--- config.mk ---
export PLATFORM = asap7
export DESIGN_NAME = alu_seq_ctrl_flat
export DESIGN_NICKNAME = d
export VERILOG_FILES = /design/src/rtl/alu_seq_ctrl_if.sv /design/src/rtl/alu_seq_ctrl.sv /design/src/flat_wrapper.sv
export SDC_FILE = /design/constraint.sdc
export NUM_CORES = 1
export LEC_CHECK = 0
export BUFFER_PORTS_ARGS = -buffer_cell BUFx3_ASAP7_75t_R
export CAP_MARGIN = 10
export CORE_MARGIN = 3
export CORE_UTILIZATION = 30
export CORNER = TC
export CTS_BUF_LIST = BUFx4_ASAP7_75t_R
export CTS_CLUSTER_DIAMETER = 30
export DETAILED_ROUTE_END_ITERATION = 7
export GPL_ROUTABILITY_DRIVEN = 0
export SLEW_MARGIN = 10
export SYNTH_ARGS = -nofsm -noshare
export SYNTH_HDL_FRONTEND = slang
export SYNTH_SLANG_ARGS = --single-unit
--- constraint.sdc ---
# times in ps, capacitances in fF
create_clock -name clk -period 670 [get_ports clk]
set_clock_uncertainty 10 [all_clocks]
set_input_delay 100.5 -clock clk [delete_from_list [all_inputs] [get_ports clk]]
set_output_delay 100.5 -clock clk [all_outputs]
set_load 1 [all_outputs]
--- src/rtl/alu_seq_ctrl_if.sv ---
// CPU-side request/response bundle for the ALU sequencer: start/op/operands in,
// busy/done/result/flags out. Master = requester, slave = sequencer.
interface alu_seq_ctrl_if;
    logic        start;
    logic        op;
    logic [5:0]  ctrl;
    logic [15:0] a;
    logic [15:0] b;
    logic        busy;
    logic        done;
    logic [15:0] result;
    logic        zr;
    logic        ng;

    modport master (
        output start, op, ctrl, a, b,
        input  busy, done, result, zr, ng
    );

    modport slave (
        input  start, op, ctrl, a, b,
        output busy, done, result, zr, ng
    );
endinterface

--- src/rtl/alu_seq_ctrl.sv ---
// Hack ALU sequencer: direct op (done in cycle 2) or shift-add multiply (cycle 2..34).
// No backpressure: start is taken only in IDLE/DONE, ignored while busy.
module alu (
    input  logic [15:0] x,
    input  logic [15:0] y,
    input  logic        zx,
    input  logic        nx,
    input  logic        zy,
    input  logic        ny,
    input  logic        f,
    input  logic        no,
    output logic [15:0] out,
    output logic        zr,
    output logic        ng
);
    logic [15:0] x1, y1, o1;

    always_comb begin
        x1  = zx ? 16'h0000 : x;
        x1  = nx ? ~x1 : x1;
        y1  = zy ? 16'h0000 : y;
        y1  = ny ? ~y1 : y1;
        o1  = f ? (x1 + y1) : (x1 & y1);
        out = no ? ~o1 : o1;
        zr  = (out == 16'h0000);
        ng  = out[15];
    end
endmodule

module alu_seq_ctrl #(
    parameter bit EARLY_EXIT = 1'b1
) (
    input  logic           clk,
    input  logic           reset,
    alu_seq_ctrl_if.slave  bus
);
    typedef enum logic [2:0] {IDLE, EXEC, ADD, SHIFT, DONE} state_t;

    localparam logic [5:0] CTRL_ADD = 6'b000010;

    state_t      state, state_nxt;
    logic [15:0] acc, mcand, mplier;
    logic [4:0]  iter;
    logic [5:0]  ctrl_l;
    logic [15:0] res_q;
    logic        zr_q, ng_q;

    logic [15:0] alu_x, alu_y, alu_out;
    logic [5:0]  alu_ctrl;
    logic        alu_zr, alu_ng;
    logic        mul_exit;

    assign mul_exit = ((EARLY_EXIT != 1'b0) && (mplier == 16'h0000)) || (iter == 5'd16);

    alu u_alu (
        .x   (alu_x),
        .y   (alu_y),
        .zx  (alu_ctrl[5]),
        .nx  (alu_ctrl[4]),
        .zy  (alu_ctrl[3]),
        .ny  (alu_ctrl[2]),
        .f   (alu_ctrl[1]),
        .no  (alu_ctrl[0]),
        .out (alu_out),
        .zr  (alu_zr),
        .ng  (alu_ng)
    );

    always_ff @(posedge clk) begin
        if (!reset) state <= IDLE;
        else        state <= state_nxt;
    end

    always_comb begin
        state_nxt = state;
        case (state)
            IDLE, DONE: begin
                if (bus.start) state_nxt = bus.op ? ADD : EXEC;
                else           state_nxt = IDLE;
            end
            EXEC:    state_nxt = DONE;
            ADD:     state_nxt = mul_exit ? DONE : SHIFT;
            SHIFT:   state_nxt = ADD;
            default: state_nxt = IDLE;
        endcase
    end

    // Direct ops reuse mcand/mplier as the latched x/y operands.
    always_comb begin
        alu_x    = 16'h0000;
        alu_y    = 16'h0000;
        alu_ctrl = 6'b000000;
        case (state)
            EXEC: begin
                alu_x    = mcand;
                alu_y    = mplier;
                alu_ctrl = ctrl_l;
            end
            ADD: begin
                alu_x    = acc;
                alu_y    = mcand;
                alu_ctrl = CTRL_ADD;
            end
            SHIFT: begin
                alu_x    = mcand;
                alu_y    = mcand;
                alu_ctrl = CTRL_ADD;
            end
            default: ;
        endcase
    end

    assign bus.busy   = (state == EXEC) || (state == ADD) || (state == SHIFT);
    assign bus.done   = (state == DONE);
    assign bus.result = res_q;
    assign bus.zr     = zr_q;
    assign bus.ng     = ng_q;

    always_ff @(posedge clk) begin
        if (!reset) begin
            acc    <= 16'h0000;
            mcand  <= 16'h0000;
            mplier <= 16'h0000;
            iter   <= 5'd0;
            ctrl_l <= 6'b000000;
            res_q  <= 16'h0000;
            zr_q   <= 1'b0;
            ng_q   <= 1'b0;
        end else begin
            case (state)
                IDLE, DONE: begin
                    if (bus.start) begin
                        ctrl_l <= bus.ctrl;
                        mcand  <= bus.a;
                        mplier <= bus.b;
                        acc    <= 16'h0000;
                        iter   <= 5'd0;
                    end
                end
                EXEC: begin
                    res_q <= alu_out;
                    zr_q  <= alu_zr;
                    ng_q  <= alu_ng;
                end
                ADD: begin
                    if (mul_exit) begin
                        res_q <= acc;
                        zr_q  <= (acc == 16'h0000);
                        ng_q  <= acc[15];
                    end else if (mplier[0]) begin
                        acc <= alu_out;
                    end
                end
                SHIFT: begin
                    mcand  <= alu_out;
                    mplier <= {1'b0, mplier[15:1]};
                    iter   <= iter + 5'd1;
                end
                default: ;
            endcase
        end
    end
endmodule
--- src/flat_wrapper.sv ---
// flat-port wrapper written by rule: the top's interface ports become plain ports
module alu_seq_ctrl_flat 
#(
    parameter bit EARLY_EXIT = 1'b1
)
  (clk, reset, bus_start, bus_op, bus_ctrl, bus_a, bus_b, bus_busy, bus_done, bus_result, bus_zr, bus_ng);
  alu_seq_ctrl_if bus_i ();
  input  logic clk;
  input  logic reset;
  input wire logic [$bits(bus_i.start)-1:0] bus_start;
  input wire logic [$bits(bus_i.op)-1:0] bus_op;
  input wire logic [$bits(bus_i.ctrl)-1:0] bus_ctrl;
  input wire logic [$bits(bus_i.a)-1:0] bus_a;
  input wire logic [$bits(bus_i.b)-1:0] bus_b;
  output wire logic [$bits(bus_i.busy)-1:0] bus_busy;
  output wire logic [$bits(bus_i.done)-1:0] bus_done;
  output wire logic [$bits(bus_i.result)-1:0] bus_result;
  output wire logic [$bits(bus_i.zr)-1:0] bus_zr;
  output wire logic [$bits(bus_i.ng)-1:0] bus_ng;
  assign bus_i.start = bus_start;
  assign bus_i.op = bus_op;
  assign bus_i.ctrl = bus_ctrl;
  assign bus_i.a = bus_a;
  assign bus_i.b = bus_b;
  assign bus_busy = bus_i.busy;
  assign bus_done = bus_i.done;
  assign bus_result = bus_i.result;
  assign bus_zr = bus_i.zr;
  assign bus_ng = bus_i.ng;
  alu_seq_ctrl #(.EARLY_EXIT(EARLY_EXIT)) u_core (.clk(clk), .reset(reset), .bus(bus_i));
endmodule
After elaboration in Yosys (flattened, before gate mapping)
Index checks and enable logic that the tools add are counted.

Logic and storage cells: 70. Bits of input ports: 42. Memories kept: 0. Register bits after elaboration: 80. Bits in latches: 0. Bits in read-only memories: 0. Output and inout bits: 20. RAM bits: 0.

Mux-type cells: 29. Shift-type cells: 0. Divide/modulo/power cells: 0. $add $sub $neg: 2. $lt $le $gt $ge: 0. $mul: 0. Bitwise logic cells: 4. Reduce and logical (&&, ||, !) cells: 17. Equality and inequality tests: 9.

Operators with widths (number): 16-bit 2-to-1 mux (12); 16-bit one-hot mux with 2 select lines (6); 16-bit zero test (3); 16-bit NOT (3); 16-bit adder (1); 16-bit bitwise AND (1); 3-bit one-hot mux with 4 select lines (1); 6-bit one-hot mux with 2 select lines (1); 5-bit one-hot mux with 2 select lines (1); 3-bit by 2-bit == test with 1-bit output, second input constant (2); 3-bit 2-to-1 mux (2); 2-bit AND reduction (3); 2-bit nonzero test (3); 2-bit OR reduction (3); 5-bit by 1-bit adder with 5-bit output, second input constant (1); 5-bit == test, second input constant (1); 5-bit 2-to-1 mux (1); 2-bit by 1-bit inequality test with 1-bit output, second input constant (2); 2-bit inequality test, second input constant (2); 1-bit one-hot mux with 2 select lines (2); 4-bit AND reduction (1); 3-bit by 1-bit == test with 1-bit output, second input constant (1); 3-bit == test, second input constant (1); 3-bit zero test (1); 3 further kinds (6).

Logic depth before layout (Yosys ltp)
Gate-level depths: netlist (run 1).

Word-level depth: 13. Mapped depth: 17. Mapped depth without buffers: 14.

By module
Synthesis (run 1) repeated with hierarchy kept, for this count alone.

Cell total of the unflattened synthesis: 815. Area total of the unflattened synthesis: 96.359 µm².

Modules (own cells, without submodules): alu_seq_ctrl (area an instance 60.609 µm², times used 1, cells each 483); alu (area an instance 35.750 µm², times used 1, cells each 332).

Least setup slack after synthesis (run 1)
Ideal clock, no wire load.

Kind: register to register. Start point: register u_core.state[1]. End point: register u_core.zr_q (netlist: u_core.bus.zr). Library setup time: 17.1 ps. Setup slack: 121.3 ps. Clock period less this slack: 548.7 ps. Cell stages (with the launch flop): 15. Arrival: 521.6 ps. Cell sequence: DFFHQNx1 > INVx3 > BUFx4f > OR4x1 > AOI21x1 > XNOR2x2 > AND3x1 > AO21x1 > AO22x1 > OA211x2 > OR4x1 > XNOR2x2 > AND5x1 > AND5x1 > AO21x2.

Cells in the longest elaborated chain, start to end: 12. Elaborated cells on any way between the ends: 24. Classes of those cells: 1 x add/sub; 4 x eq/ne; 10 x mux; 4 x bitwise; 5 x reduce/logical.

RTL lines: start, declared (RTL line alu_seq_ctrl.sv:41) `state_t state, state_nxt;`; start signal, assigned (RTL line alu_seq_ctrl.sv:71) `else state <= state_nxt;`; 3-bit by 2-bit == test with 1-bit output, or another cell as far along (RTL line alu_seq_ctrl.sv:93) `case (state)`; 2-bit OR reduction (no line); 16-bit one-hot mux with 2 select lines or 6-bit one-hot mux with 2 select lines (tied branches) (RTL line alu_seq_ctrl.sv:93); 16-bit 2-to-1 mux, on equally long branches (RTL line alu_seq_ctrl.sv:19, alu_seq_ctrl.sv:21); 16-bit NOT, on equally long branches (RTL line alu_seq_ctrl.sv:20, alu_seq_ctrl.sv:22); 16-bit 2-to-1 mux, on equally long branches (RTL line alu_seq_ctrl.sv:20, alu_seq_ctrl.sv:22); 16-bit adder or 16-bit bitwise AND (tied branches) (RTL line alu_seq_ctrl.sv:23) `o1 = f ? (x1 + y1) : (x1 & y1);`; 16-bit 2-to-1 mux (RTL line alu_seq_ctrl.sv:23); 16-bit NOT (RTL line alu_seq_ctrl.sv:24) `out = no ? ~o1 : o1;`; 16-bit 2-to-1 mux (RTL line alu_seq_ctrl.sv:24); 16-bit zero test (RTL line alu_seq_ctrl.sv:25) `zr = (out == 16'h0000);`; 1-bit one-hot mux with 2 select lines (RTL line alu_seq_ctrl.sv:130) `case (state)`; end signal, assigned (RTL line alu_seq_ctrl.sv:142) `zr_q <= alu_zr;`; end signal, assigned (RTL line alu_seq_ctrl.sv:148) `zr_q <= (acc == 16'h0000);`; end, declared (RTL line alu_seq_ctrl.sv:46) `logic zr_q, ng_q;`.

Several ways; a longest one is shown, not always the timed one. A chain may end at the register's enable or synchronous reset.

Worst setup path in the final report (run 1)
Start point: register u_core.state[0]. End point: register u_core.zr_q (netlist: u_core.bus.zr).

The elaborated chain is that of the path after synthesis.

==> summary.txt, run 1 <==
Worst-margin pin slew - 196 ps
Hold Violations, Final - 0
Pins over their slew limit - 0
Ys async rst share - 0%
Wire per inst - 2.88 um
Clock-pin slew on the worst setup and hold paths - 32 ps
Core ar. - 365 um^2
HP Start - u_core.bus.result[12]
Register Area - 23.1 um^2
Clock Path Buffers - 2
CP arrival - 664 ps
Reg2reg end - u_core.bus.zr
TritonCTS Buffers - 9
Outcome - finished clean
GR Overflow Total - 0
Die X - 25.4 um
Main area contributors after synthesis - DFFHQNx1 20%, XNOR2x2 8.1%, AO21x1 6.0%
Final critical-path required period - 617 ps
Routed wire length - 3.23 mm
Peak supply drop - 1280 uV
Overall Global Routing Usage - 5.76%
# fillers - 1714
Worst setup SP type - register
Clock sink count - 79
Worst EP required - 718 ps
Skew-Pair Late Insertion Delay - 69 ps
Top-count cell post-synth - DFFHQNx1
Post-Syn Area per Cell - 0.118 um^2
Synth unique cells - 50
PortBufs - 61
Root Driver - BUFx4
Pin count of the biggest net entering global routing - 54
CP Buf/Inv Count - 1
CTS tree - done
Crit path kind - register to register
Hold EP - u_core.bus.result[12]
Sequential share of the synthesized area - 20.4%
Final setup viols - 0
Post-route ant nets - 0
Pre-antenna DRT Iters - 4
Final Power - 432 uW
RSZ-0062 raised after global routing - no
Seq cells post-synth - 79
Rows - 70
Cell area after synthesis - 113 um^2
Family with the most delay on the worst path - simple AND/OR/NAND/NOR gates
Post-Syn Instances - 957
First-pass GRT wire length - 4.71 mm
Commonest cells post-synth - 79 x DFFHQNx1, 77 x AO21x1, 69 x INVx1, 65 x OA21x2, 61 x AND2x2
CTS resizes - 0
Gr busiest metal - M2
Worst hold margin - 47.2 ps
Crit-path slowest cell - DFFHQNx1
Vias in the first global route - 7896
Synth area leader - DFFHQNx1
Yosys warning total - 1
IO Pins - 62
Final setup TNS - 0 ps
Hold-fix buffers, CTS - 0
Hold WC Path Type - register to register
CP max FO - 36
HPWL after detailed placement - 2.50 mm
Fmax - 1620 MHz
Lkg Pwr - 0.121 uW
Critical path cell sequence - BUFx3, OR2x2, AOI21x1, OR5x1, AO22x1, MAJx2, MAJx2, OA21x2, OA22x2, OA211x2, XNOR2x2, AND5x1, AND5x1, AO21x2
Post-CTS Setup Inserts - 0
Die H - 25.4 um
Post-Syn Nets - 1000
M2 usage - 13.5%
DRT iter0 DRCs - 290
Multi-input gate area - 80.9 um^2
Vias per cell - 8.40
Full die area - 645 um^2
Area delta synth->final - 6.80%
Worst setup EP type - register
Final period util - 92.1%
R2R Setup Slk - 53 ps
Antenna cells - 0
Hold depth - 1
Worst r2r path cells - 14
Slowest stage delay, CP - 70 ps
Pwr Density - 3580 mW/mm^2
Top_reg_cell synth - DFFHQNx1
Initial Utilization - 30.9%
Top-area cell type share of the netlist area - 20.4%
Nets - 1020
Final core occ - 33.0%
Worst slew margin - 38.9%
Vias after detailed routing - 9429
Share of cells above drive strength 1 - 39.6%
MaxCap Viol Count - 0
GR Util M3 - 11.3%
M4 Usage GRT - 2.12%
R2R Path Start - u_core.state[0]
H-tree level count - 3
DRC viols - 0
routing by layer:
| layer | wire (um) | share of wire [%] |
|---|---|---|
| M6 | 0 | 0 |
| M5 | 65 | 2.0 |
| M4 | 383 | 12 |
| M7 | 0 | 0 |
| M3 | 1530 | 47 |
| M2 | 1250 | 39 |
stage by stage:
stage,cells,instance area [um^2],setup WS [ps]
after floorplan,957,113,121
after global placement,1106,118,62.4
after detailed placement,1106,118,62.6
after CTS,1122,121,60.7
after global routing,1122,121,37.8
final,1122,121,53.2
cell families (layout without fill, tap and decap cells):
kind of cell	count (synthesis)	in the layout	share of synthesized area [%]
buffers and inverters	141	166	7.86
AND/OR/NAND/NOR	345	345	28.5
flip-flops	79	79	20.4
AO/OA/AOI/OAI	318	318	32.9
XOR/XNOR	63	63	8.98
adder cells (fa/ha/maj)	11	11	1.34
state kept, by name (all words and copies together), names as in the netlist:
| signal | flops |
|---|---|
| u_core.mcand | 16 |
| u_core.bus.result | 16 |
| u_core.mplier | 16 |
| u_core.state | 3 |
| u_core.iter | 5 |
| u_core.bus.zr | 1 |
| u_core.ctrl_l | 6 |
| u_core.acc | 16 |
power by group:
part           switching [uW]  total, uW  internal [uW]
combinational            96.3        176           79.2
clock                    60.3       91.8           31.5
sequential               10.3        165            154
total                     167        432            265
final cells by class:
type                    count  share of cell area, %
multi-input cells         737                   67.2
flip-flops and latches     79                   19.1
repair buffers             78                   5.71
well taps                 140                   3.39
inverters                  72                   2.70
clock inverters             7                   1.15
clock buffers               9                  0.762
worst max path at each step:
stage,from,end,slack (ps),cells after the start
after CTS,u_core.state[0],u_core.bus.zr,61,15
after global placement,u_core.state[0],u_core.bus.zr,62,14
after detailed placement,u_core.state[0],u_core.bus.zr,63,14
after global routing,u_core.state[0],u_core.bus.zr,38,15
final,u_core.state[0],u_core.bus.zr,53,14
after floorplan,u_core.state[1],u_core.bus.zr,121,14
cells in the final DEF, fill, tap and decap left out, drive strengths merged, types with 43 or more instances in the layout:
master / n
OA211: 43
OR3: 59
NOR2: 49
NAND2: 45
AND2: 61
INV: 76
DFFHQN: 79
XNOR2: 59
AO21: 78
BUF: 87
OA21: 65
Power figures use the tool's default switching activity.
==> inputs of run 2 (changes only) <==
==> constraint.sdc (replaced) <==
# times in ps, capacitances in fF
create_clock -name clk -period 710 [get_ports clk]
set_clock_uncertainty 10 [all_clocks]
set_input_delay 106.5 -clock clk [delete_from_list [all_inputs] [get_ports clk]]
set_output_delay 106.5 -clock clk [all_outputs]
set_load 1 [all_outputs]
==> run 2 against run 1 <==
Effect of this change:
- sequential power decreased by 5%
- worst hold slack improved by 0.44 ps
- global-route usage decreased by 0.054 points
- non-clock buffer count decreased by 6
- count of clock-buffer cells in the layout unchanged
- critical path depth decreased by 1
- final area decreased by 0.40%
- setup slack improved by 9.4 ps
- maximum frequency decreased by 4.7%
- via count decreased by 1.1%
==> summary.txt, run 2 (synthesized netlist as in run 1, its figures left out) <==
CP arrival - 695 ps (+31 ps)
M2 usage - 13.3% (-0.22 points)
Pins over their slew limit - 0 (unchanged)
Lkg Pwr - 0.120 uW (-0.72%)
Rows - 70 (unchanged)
Worst r2r path cells - 13 (-1)
TritonCTS Buffers - 9 (unchanged)
Full die area - 645 um^2 (unchanged)
Fmax - 1540 MHz (-4.7%)
Commonest non-fill, non-tap cell in the layout - DFFHQNx1
Hold depth - 1 (unchanged)
# fillers - 1723 (+0.53%)
Post-route ant nets - 0 (unchanged)
Final period util - 91.2% (-0.87 points)
Pin count of the biggest net entering global routing - 54 (unchanged)
Routed wire length - 3.18 mm (-1.6%)
Antenna cells - 0 (unchanged)
HPWL after detailed placement - 2.46 mm (-1.4%)
Critical path cell sequence - INVx1, AND4x1, XNOR2x2, NAND2x1, FAx1, AO221x1, AO21x1, AOI211x1, XNOR2x2, AND5x2, AND5x1, AND5x1, AO21x2
CTS tree - done
Placed Cells incl. Taps - 1100 (-0.54%)
Worst slew margin - 18.2% (-21 points)
Peak supply drop - 1070 uV (-16%)
Final setup TNS - 0 ps (unchanged)
Most frequent cells in the layout - 78 x DFFHQNx1, 77 x AO21x1, 72 x BUFx3, 69 x INVx1, 65 x OA21x2
Overall Global Routing Usage - 5.71% (-0.054 points)
Outcome - finished clean
Initial Utilization - 30.9% (unchanged)
Pre-antenna DRT Iters - 6 (+2)
M4 Usage GRT - 2.30% (+0.17 points)
Worst EP required - 758 ps (+40 ps)
PortBufs - 61 (unchanged)
Hold Violations, Final - 0 (unchanged)
Die H - 25.4 um (unchanged)
DRT iter0 DRCs - 355 (+22%)
Share of cells above drive strength 1 - 39.2% (-0.37 points)
Clock-pin slew on the worst setup and hold paths - 33 ps (+2 ps)
Vias per cell - 8.35 (-0.60%)
MaxCap Viol Count - 0 (unchanged)
GR Util M3 - 11.2% (-0.13 points)
Root Driver - BUFx4
GR Overflow Total - 0 (unchanged)
Crit-path slowest cell - DFFHQNx1
Slowest stage delay, CP - 98 ps (+28 ps)
Worst setup SP type - register
Clock sink count - 79 (unchanged)
RSZ-0062 raised after global routing - no
Non-Filler Instances - 1116 (-0.53%)
Worst-margin pin slew - 262 ps (+66.2 ps)
CTS resizes - 0 (unchanged)
Worst setup EP type - register
Die X - 25.4 um (unchanged)
IO Pins - 62 (unchanged)
Final critical-path required period - 647 ps (+30.6 ps)
Pwr Density - 3430 mW/mm^2 (-4.3%)
Worst hold margin - 47.7 ps (+0.437 ps)
H-tree level count - 3 (unchanged)
Crit path kind - register to register
Skew-Pair Late Insertion Delay - 70 ps (about the same)
Vias after detailed routing - 9322 (-1.1%)
DRC viols - 0 (unchanged)
CP max FO - 11 (-69%)
Gr busiest metal - M2
Hold WC Path Type - register to register
First-pass GRT wire length - 4.68 mm (-0.62%)
Core ar. - 365 um^2 (unchanged)
Final setup viols - 0 (unchanged)
Post-CTS Setup Inserts - 0 (unchanged)
Wire per inst - 2.85 um (-1.0%)
Nets - 1014 (-0.59%)
Hold-fix buffers, CTS - 0 (unchanged)
Clock Path Buffers - 2 (unchanged)
Vias in the first global route - 8000 (+1.3%)
Area delta synth->final - 6.37%
## run 2: changes by cell type in the layout (fill, tap and decap cells not counted), sizes merged
cell / change
BUF: -6
## run 2: final timing paths
path / startpoint / to / slack (ps)
setup / recovery: u_core.ctrl_l[2] / u_core.bus.zr / 63
hold / removal: u_core.bus.result[0] / u_core.bus.result[0] / 48
setup reg to reg: u_core.ctrl_l[2] / u_core.bus.zr / 63
hold reg to reg: u_core.bus.result[0] / u_core.bus.result[0] / 48
## run 2: final cells by class
cell class              count  area, um^2  share of cell area (%)
multi-input cells         737        80.9                    67.4
flip-flops and latches     79        23.1                    19.2
repair buffers             72        6.30                    5.25
well taps                 140        4.08                    3.40
inverters                  72        3.25                    2.71
clock inverters             7        1.49                    1.24
clock buffers               9       0.919                   0.765
## run 2: worst max-delay path: cells and delay by family (launching register included)
family,cells,cell delay [ps]
simple gates,5,213
compound gates,4,132
flops,1,98
xor+xnor,2,92
buf+inv,1,61
fa+ha+maj,1,27
## run 2: power breakdown
part           internal [uW]  leakage (uW)  switching [uW]
Clock                   31.2       0.00225            61.4
Combinational           73.9         0.100            89.3
Sequential               146        0.0176            10.2
## run 2: through the flow
stage	worst slack [ps]	utilization [%]	instance area [um^2]	total power, uW
final	62.6	32.9	120	412
after floorplan	161	-	113	299
after global routing	42.3	32.9	120	423
after CTS	62.3	32.9	120	411
after global placement	66.2	32.2	118	324
after detailed placement	65.7	32.2	118	324
## run 2: routing by layer
layer / wire length (um) / share of wire (%) / vias up
M2: 1230 / 39 / 5086
M6: 0 / 0 / 0
M1: - / - / 3503
M5: 61 / 1.9 / 0
M7: 0 / 0 / -
M3: 1490 / 47 / 663
M4: 393 / 12 / 70
==> inputs of run 3 (changes only) <==
--- a/config.mk
+++ b/config.mk
@@ -7,7 +7,7 @@
 export LEC_CHECK = 0
 export BUFFER_PORTS_ARGS = -buffer_cell BUFx3_ASAP7_75t_R
 export CAP_MARGIN = 10
-export CORE_MARGIN = 3
+export CORE_MARGIN = 0.75
 export CORE_UTILIZATION = 30
 export CORNER = TC
 export CTS_BUF_LIST = BUFx4_ASAP7_75t_R
==> constraint.sdc (replaced) <==
# times in ps, capacitances in fF
create_clock -name clk -period 557 [get_ports clk]
set_clock_uncertainty 10 [all_clocks]
set_input_delay 83.55 -clock clk [delete_from_list [all_inputs] [get_ports clk]]
set_output_delay 83.55 -clock clk [all_outputs]
set_load 1 [all_outputs]
==> run 3 against run 2 <==
Effect of this change:
- the flow now finishes with violations (setup timing)
- global-route usage is 2.8 points higher
- wire length is 1.8% lower
- count of clock-buffer cells in the layout stayed put
- setup slack worse by 66 ps
- sequential power is 26% higher
- clock power is 19% higher
- worst hold slack worse by 15 ps
- die area is 32% lower
- maximum frequency is 16% higher
==> summary.txt, run 3 (synthesized netlist as in run 1, its figures left out) <==
Most frequent cells in the layout - 159 x BUFx3, 77 x DFFHQNx1, 75 x AO21x1, 69 x INVx1, 65 x OA21x2
Routed wire length - 3.12 mm (-1.8%)
Nets - 1120 (+10%)
Fin worst setup slack - -3.37 ps (-66.0 ps)
IO Pins - 62 (unchanged)
H-tree level count - 3 (unchanged)
GR Overflow Total - 0 (unchanged)
Post-route ant nets - 0 (unchanged)
Pins over their slew limit - 0 (unchanged)
Area delta synth->final - 15.6%
Pwr Density - 4180 mW/mm^2 (+22%)
Lkg Pwr - 0.143 uW (+19%)
TritonCTS Buffers - 9 (unchanged)
Clock sink count - 79 (unchanged)
Full die area - 437 um^2 (-32%)
Outcome - finished, violations left
Antenna cells - 0 (unchanged)
Wire per inst - 2.55 um (-10%)
Vias per cell - 7.99 (-4.4%)
Pre-antenna DRT Iters - 4 (-2)
Root Driver - BUFx4
PortBufs - 61 (unchanged)
Setup WS pre-CTS - -7.71 ps (-73.4 ps)
Clock Path Buffers - 2 (unchanged)
Comb pwr share - 43.7% (+4.0 points)
Worst setup EP type - register
Overall Global Routing Usage - 8.51% (+2.8 points)
Final period util - 101% (+9.4 points)
Sw frac - 37.7% (-1.4 points)
P_int - 340 uW (+36%)
Peak supply drop - 1360 uV (+27%)
Clock power share - 20.2% (-2.3 points)
Clock-pin slew on the worst setup and hold paths - 28 ps (-5 ps)
RSZ-0062 raised after global routing - yes
Final critical-path required period - 560 ps (-87.0 ps)
Flop pwr share - 36.1% (-1.7 points)
Worst EP required - 605 ps (-153 ps)
Post-route cell area - 130 um^2 (+8.7%)
CP arrival - 608 ps (-87 ps)
Share of cells above drive strength 1 - 45.9% (+6.7 points)
Vias after detailed routing - 9776 (+4.9%)
Crit path kind - register to register
Violated checks - setup timing
NetSw - 205 uW (+28%)
Die X - 20.9 um (-18%)
M2 Wirelength - 1.28 mm (+3.6%)
Wire length on M4 - 274 um (-30%)
HPWL after detailed placement - 2.46 mm (about the same)
CP max FO - 12 (+1)
Worst-margin pin slew - 191 ps (-71.3 ps)
First-pass GRT wire length - 4.68 mm (about the same)
Fmax - 1780 MHz (+16%)
Initial Utilization - 30.4% (-0.52 points)
Dpl cell area - 127 um^2 (+7.9%)
Pin count of the biggest net entering global routing - 54 (unchanged)
M3 Wirelength - 1.54 mm (+3.0%)
Die H - 20.9 um (-18%)
Hold WC Path Type - input port to register
Hold Violations, Final - 0 (unchanged)
CTS tree - done
Worst setup SP type - register
MaxCap Viol Count - 0 (unchanged)
Final setup viols - 2 (+2)
Rows - 71 (+1.4%)
Commonest non-fill, non-tap cell in the layout - BUFx3
Skew-Pair Late Insertion Delay - 70 ps (about the same)
Worst hold margin - 33.0 ps (-14.6 ps)
Core ar. - 372 um^2 (+1.7%)
Worst slew margin - 40.5% (+22 points)
Vias in the first global route - 8483 (+6.0%)
DRT iter0 DRCs - 258 (-27%)
DRC viols - 0 (unchanged)
[run 3: changes by cell type in the layout (fill, tap and decap cells not counted), sizes merged]
cell     previous run  this run
CKINVDC             3         1
INV                76        78
BUF                81       187
[run 3: timing repair]
action / 4_1_cts / 5_1_grt
resized for setup: 11 / 9
setup endpoints to repair: 5 / 9
cloned: 2 / 0
setup buffers: 3 / 3
pin swaps: 12 / 11
hold buffers: 0 / 0
[run 3: final timing paths]
path                        startpoint                   end  slack, ps  cells after the start
hold reg to reg   u_core.bus.result[0]  u_core.bus.result[0]         48                      1
setup / recovery       u_core.state[1]         u_core.bus.zr         -3                     15
setup reg to reg       u_core.state[1]         u_core.bus.zr         -3                     15
hold / removal                  bus_op       u_core.state[0]         33                      3
[run 3: layer usage]
layer / vias up / share of wire (%) / track usage (%)
M7: - / 0 / 0
M6: 0 / 0 / 0
M5: 0 / 1.1 / 1.23
M4: 44 / 8.8 / 1.59
M3: 613 / 49 / 17.5
M2: 5403 / 41 / 20.7
M1: 3716 / - / -
[run 3: worst max-delay path, stage by stage, from the launching register on]
cell and delay [ps]:
DFFHQNx2 80, BUFx6f 32, BUFx3 27, BUFx3 23, OR3x1 35, AO21x1 25, AOI22x1 24, XNOR2x2 42
OR2x2 26, OR3x1 27, OA22x2 30, OA211x2 34, XNOR2x2 32, AND5x1 41, AND5x1 37, AO21x2 21
[run 3: final cells by class]
type                       instances  area, um^2
sequential                        79        23.1
inverter                          72        3.27
timing repair buffer             178        16.9
tap                              142        4.14
clock inverter                     7       0.977
clock buffer                       9       0.919
multi-input combinational        737        81.2
fill                            1786         241
[run 3: power by group through the flow]
stage                     clock network (uW)  registers, uW  logic (uW)
after detailed placement                   0            204         233
after global placement                     0            204         233
after CTS                                111            197         236
after floorplan                            0            201         180
final                                    110            197         238
after global routing                     115            198         247
[run 3: per-stage QoR]
| stage | total power, uW | instances | setup TNS (ps) | util (%) |
|---|---|---|---|---|
| global route | 560 | 1224 | -36.1 | 35.1 |
| global placement | 437 | 1200 | -3.07 | 34.2 |
| floorplan | 381 | 957 | 0 | - |
| finish | 546 | 1224 | -4.99 | 35.1 |
| CTS | 543 | 1221 | 0 | 34.9 |
| detailed placement | 437 | 1200 | -13.4 | 34.2 |
